===== src/rtl/servo_cmd_parser.sv =====
// servo_cmd_parser: turns a UART byte stream of "A<1-3 digits><CR|LF>"
// commands into a held 9-bit servo angle, with one-cycle done/error pulses
// and an inter-byte timeout that abandons a stalled command.
module servo_cmd_parser #(
  parameter int ANGLE_MAX   = 180,
  parameter int ANGLE_INIT  = 90,
  parameter int TIMEOUT_CYC = 10_000_000
) (
  input  logic       sclk,
  input  logic       rst,
  input  logic [7:0] rx_data,
  input  logic       rx_valid,
  output logic [8:0] angle,
  output logic       sig_done,
  output logic       cmd_err
);

  localparam logic [1:0] ST_IDLE    = 2'd0;
  localparam logic [1:0] ST_DIGIT   = 2'd1;
  localparam logic [1:0] ST_DISCARD = 2'd2;

  // timer only ever needs to reach TIMEOUT_CYC-1
  localparam int TW = (TIMEOUT_CYC > 2) ? $clog2(TIMEOUT_CYC) : 1;
  localparam logic [TW-1:0] TIMER_LAST = TW'(TIMEOUT_CYC - 1);
  localparam logic [9:0]    ACC_MAX    = 10'(ANGLE_MAX);
  localparam logic [8:0]    ANGLE_RST  = 9'(ANGLE_INIT);

  logic [1:0]    state, state_n;
  logic [9:0]    acc, acc_n;
  logic [1:0]    ndig, ndig_n;
  logic [TW-1:0] timer;
  logic [8:0]    angle_n;
  logic          done_n, err_n;

  logic          is_a, is_digit, is_eol, timeout;
  logic [9:0]    acc_mac;

  // byte classification; ASCII digits carry their value in the low nibble
  always_comb begin
    is_a     = (rx_data == 8'h41) || (rx_data == 8'h61);
    is_digit = (rx_data >= 8'h30) && (rx_data <= 8'h39);
    is_eol   = (rx_data == 8'h0D) || (rx_data == 8'h0A);
    // acc*10 as shift-add; acc <= 99 here, so the result stays <= 999
    acc_mac  = (acc << 3) + (acc << 1) + {6'd0, rx_data[3:0]};
    timeout  = (state != ST_IDLE) && (timer == TIMER_LAST);
  end

  // next-state / datapath decode; a received byte always beats the timeout
  always_comb begin
    state_n = state;
    acc_n   = acc;
    ndig_n  = ndig;
    angle_n = angle;
    done_n  = 1'b0;
    err_n   = 1'b0;
    if (rx_valid) begin
      case (state)
        ST_IDLE: begin
          if (is_a) begin
            acc_n   = '0;
            ndig_n  = '0;
            state_n = ST_DIGIT;
          end
        end
        ST_DIGIT: begin
          if (is_digit) begin
            if (ndig == 2'd3) begin
              err_n   = 1'b1;
              state_n = ST_DISCARD;
            end else begin
              acc_n  = acc_mac;
              ndig_n = ndig + 2'd1;
            end
          end else if (is_a) begin
            // a fresh 'A' restarts the command without complaint
            acc_n  = '0;
            ndig_n = '0;
          end else if (is_eol) begin
            if ((ndig != 2'd0) && (acc <= ACC_MAX)) begin
              angle_n = acc[8:0];
              done_n  = 1'b1;
            end else begin
              err_n = 1'b1;
            end
            state_n = ST_IDLE;
          end else begin
            err_n   = 1'b1;
            state_n = ST_DISCARD;
          end
        end
        ST_DISCARD: begin
          // already reported; just wait for end of line
          if (is_eol) state_n = ST_IDLE;
        end
        default: state_n = ST_IDLE;
      endcase
    end else if (timeout) begin
      // a stalled command is an error; a stalled discard is not
      err_n   = (state == ST_DIGIT);
      state_n = ST_IDLE;
    end
  end

  // parser registers and registered output pulses
  always_ff @(posedge sclk) begin
    if (rst) begin
      state    <= ST_IDLE;
      acc      <= '0;
      ndig     <= '0;
      angle    <= ANGLE_RST;
      sig_done <= 1'b0;
      cmd_err  <= 1'b0;
    end else begin
      state    <= state_n;
      acc      <= acc_n;
      ndig     <= ndig_n;
      angle    <= angle_n;
      sig_done <= done_n;
      cmd_err  <= err_n;
    end
  end

  // inter-byte timer: idle or any received byte restarts it
  always_ff @(posedge sclk) begin
    if (rst || rx_valid || (state == ST_IDLE)) timer <= '0;
    else                                       timer <= timer + 1'b1;
  end

endmodule


===== config.mk =====
export PLATFORM = asap7
export DESIGN_NAME = servo_cmd_parser
export DESIGN_NICKNAME = d
export VERILOG_FILES = /design/src/rtl/servo_cmd_parser.sv
export SDC_FILE = /design/constraint.sdc
export NUM_CORES = 1
export LEC_CHECK = 0
export BUFFER_PORTS_ARGS = -buffer_cell BUFx2_ASAP7_75t_R
export CAP_MARGIN = 15
export CORE_MARGIN = 3
export CORE_UTILIZATION = 35
export CORNER = BC
export CTS_CLUSTER_SIZE = 16
export DETAILED_ROUTE_END_ITERATION = 12
export GPL_TIMING_DRIVEN = 0
export PLACE_DENSITY = 0.58
export SETUP_SLACK_MARGIN = 5.0
export SLEW_MARGIN = 40
export SYNTH_ARGS = -nofsm -noshare
export SYNTH_HDL_FRONTEND = slang
export SYNTH_SLANG_ARGS = --single-unit

===== constraint.sdc =====
# times in ps, capacitances in fF
create_clock -name sclk -period 925 [get_ports sclk]
set_clock_uncertainty 5 [all_clocks]
set_input_delay 185 -clock sclk [delete_from_list [all_inputs] [get_ports sclk]]
set_output_delay 185 -clock sclk [all_outputs]
set_load 3 [all_outputs]

==> impl_metrics.env <==
export IMPL_maxSlewViolCount=0
export IMPL_grt_setup_unrepaired="false"
export IMPL_die_y_um=17.0
export IMPL_cts_setup_buffers=0
export IMPL_min_from="angle[8]"
export IMPL_hold_path_depth=2
export IMPL_crit_type="in2reg"
export IMPL_drv_cap=0
export IMPL_dieArea_um2=290
export IMPL_first_global_vias=2635
export IMPL_syn_inst=342
export IMPL_placed_cell_area_um2=46.5
export IMPL_cp_start_kind="input port"
export IMPL_ioPinCount=22
export IMPL_hold_buffers=0
export IMPL_clkTransAtPathRegs_ps=21
export IMPL_setup_tns_ps=0
export IMPL_setup_viol=0
export IMPL_cts_sinks=49
export IMPL_clkLatencyLatePin_ps=45
export IMPL_peakVddDrop_v=0.000985
export IMPL_synth_area_top_cells="DFFHQNx1 34%, NAND2x1 8.0%, AND3x1 4.5%, INVx1 4.3%, XOR2x2 4.1%"
export IMPL_max_freq_ghz=2.30
export IMPL_grt_usage_pct=3.33
export IMPL_grt_max_degree=16
export IMPL_area_delta_synth_final_pct=11.6
export IMPL_cts_htree_levels=2
export IMPL_dr_total_vias=2913
export IMPL_numCtsBuffers=5
export IMPL_reg2reg_slack_ps=590
export IMPL_fin_nets=385
export IMPL_final_area_um2=47.6
export IMPL_final_common_cell="DFFHQNx1"
export IMPL_tightest_slew_ps=95.5
export IMPL_synth_warnings=1
export IMPL_grt_pass1_wl_mm=1.27
export IMPL_dr_first_iter_drc_count=70
export IMPL_fin_crit_ps=435
export IMPL_ys_flop_type="DFFHQNx1"
export IMPL_antennaDiodeCount=0
export IMPL_syn_area_um2=42.6
export IMPL_start_util_pct=36.9
export IMPL_clockBufferDepth=2
export IMPL_ys_ff_latch=49
export IMPL_slowest_delay_ps=66
export IMPL_min_to="angle[8]"
export IMPL_grt_ovfl_total=0
export IMPL_r2r_end="acc[9]"
export IMPL_wl_per_cell_um=1.74
export IMPL_endpoint_kind="register"
export IMPL_crit_top_cell="FAx1"
export IMPL_cp_max_fo=4
export IMPL_drc_errors=0
export IMPL_wl_um=782
export IMPL_whs_ps=37.1
export IMPL_routabilityCongestion=0.556
export IMPL_hpwl_um=602
export IMPL_firstDrtPassIters=3
export IMPL_fin_crit_sh_pct=47.0
export IMPL_crit_arrival_ps=468
export IMPL_design_core_area_um2=115
export IMPL_synth_cell_types=38
export IMPL_static_leakage_power_nw=31.5
export IMPL_dieWidth_um=17.0
export IMPL_async_reset_ff_share_pct=0
export IMPL_final_antenna_net_count=0
export IMPL_syn_area_per_cell_um2=0.125
export IMPL_dpl_cell_count=441
export IMPL_stdcell_count=449
export IMPL_cp_required_ps=958
export IMPL_synth_area_leader_cell="DFFHQNx1"
export IMPL_status="completed"
export IMPL_viasPerCell=6.49
export IMPL_syn_num_nets=357
export IMPL_slew_headroom_pct=70.1
export IMPL_final_cell_mix="49 x DFFHQNx1, 42 x INVx1, 39 x NAND2x1"
export IMPL_post_cts_resized=0
export IMPL_cp_cell_sequence="BUFx2 > INVx1 > FAx1 > FAx1 > INVx1 > FAx1 > OR2x2 > OA22x2 > OAI22x1 > AND3x1 > AOI211x1 > AO21x1 > AND2x2"
export IMPL_power_density_nw_per_um2=3040
export IMPL_yosys_area_top_type_share_pct=33.5
export IMPL_cts_tree="done"
export IMPL_numPortBuffers=21
export IMPL_hold_viol_final=0
export IMPL_rows=39
export IMPL_yosysSeqAreaShare_pct=33.5
export IMPL_hp_class="reg2reg"
export IMPL_finalCoreUtilization_pct=41.2
export IMPL_rr_startpoint="acc[2]"
export IMPL_worstRegToRegCells=11
export IMPL_critPathSlowestCell="FAx1"
export IMPL_fillers=591
export IMPL_cts_root_buffer="BUFx4"
export IMPL_drive_above_1_share_pct=34.0
==> per-stage QoR <==
| step | power [mW] | worst slack [ps] |
|---|---|---|
| after floorplan | 0.0875 | 477 |
| after global placement | 0.0898 | 440 |
| after detailed placement | 0.0898 | 439 |
| after CTS | 0.146 | 491 |
| after global routing | 0.148 | 476 |
| final | 0.145 | 490 |
==> logic make-up (layout without fill, tap and decap cells) <==
kind of cell	Yosys count	in the layout	share of synthesized area, %
compound gates	59	59	16.1
xor+xnor	21	21	7.93
fa+ha+maj	5	5	2.22
buf+inv	59	88	7.25
flops	49	49	33.5
simple gates	149	149	33.0
==> layer usage <==
metal | track usage (%) | vias up | routed length [um]
M7 | 0 | - | 0
M6 | 0 | 0 | 0
M5 | 0.911 | 0 | 18
M4 | 1.52 | 12 | 69
M3 | 5.55 | 110 | 326
M2 | 8.33 | 1597 | 367
M1 | - | 1194 | -
==> critical path, delay by kind of cell <==
kind                     cells  cell delay, ps
AND/OR/NAND/NOR              3              53
buffers and inverters        3              49
adder cells (fa/ha/maj)      3             124
AO/OA/AOI/OAI                4              54
==> synthesized netlist by cell type, types with 2 or more instances <==
cell      count
NAND2x1      39
OR4x2         4
OAI21x1       6
XOR2x2       11
OR3x4         2
FAx1          4
AO21x1       16
OR2x4         3
OR5x1         4
AO221x1       2
AND3x1       22
AND2x2       20
AOI211x1      2
AND4x1        5
AND5x1        2
INVx1        42
OR3x1        13
DFFHQNx1     49
OA21x2        9
OR2x2         9
NOR3x1        3
BUFx2        16
AOI21x1       3
OR5x2         2
OR4x1         4
XNOR2x2       9
OAI22x1       9
OA211x2       8
NOR2x1       15
==> flip-flops by register name (all words and copies together), names as in the netlist <==
register / flops
angle: 9
sig_done: 1
timer: 24
acc: 10
cmd_err: 1
state: 2
ndig: 2
==> layout make-up <==
class / instances / area, um2 / area share (%)
multi-input combinational: 234 / 25.3 / 53.1
tap: 78 / 2.27 / 4.78
clock buffer: 7 / 1.06 / 2.24
timing repair buffer: 21 / 1.53 / 3.22
buffer: 17 / 1.25 / 2.63
sequential: 49 / 14.3 / 30.0
clock inverter: 1 / 0.0729 / 0.153
inverter: 42 / 1.84 / 3.86
==> report_power, final <==
part           internal, mW  total (mW)  switching [mW]
Clock                0.0306      0.0581          0.0275
Combinational       0.00283     0.00697         0.00411
Sequential           0.0793      0.0796        0.000210
Total                 0.113       0.145          0.0319
==> worst max path at each step <==
stage | start | end | cells past startpoint
after detailed placement | rx_data[3] | acc[9] | 13
after global placement | rx_data[3] | acc[9] | 13
after CTS | rx_data[3] | acc[9] | 13
after global routing | rx_data[3] | acc[9] | 13
after floorplan | rx_data[3] | acc[9] | 12
final | rx_data[3] | acc[9] | 13
No activity file was read; power rests on OpenSTA's default activity.
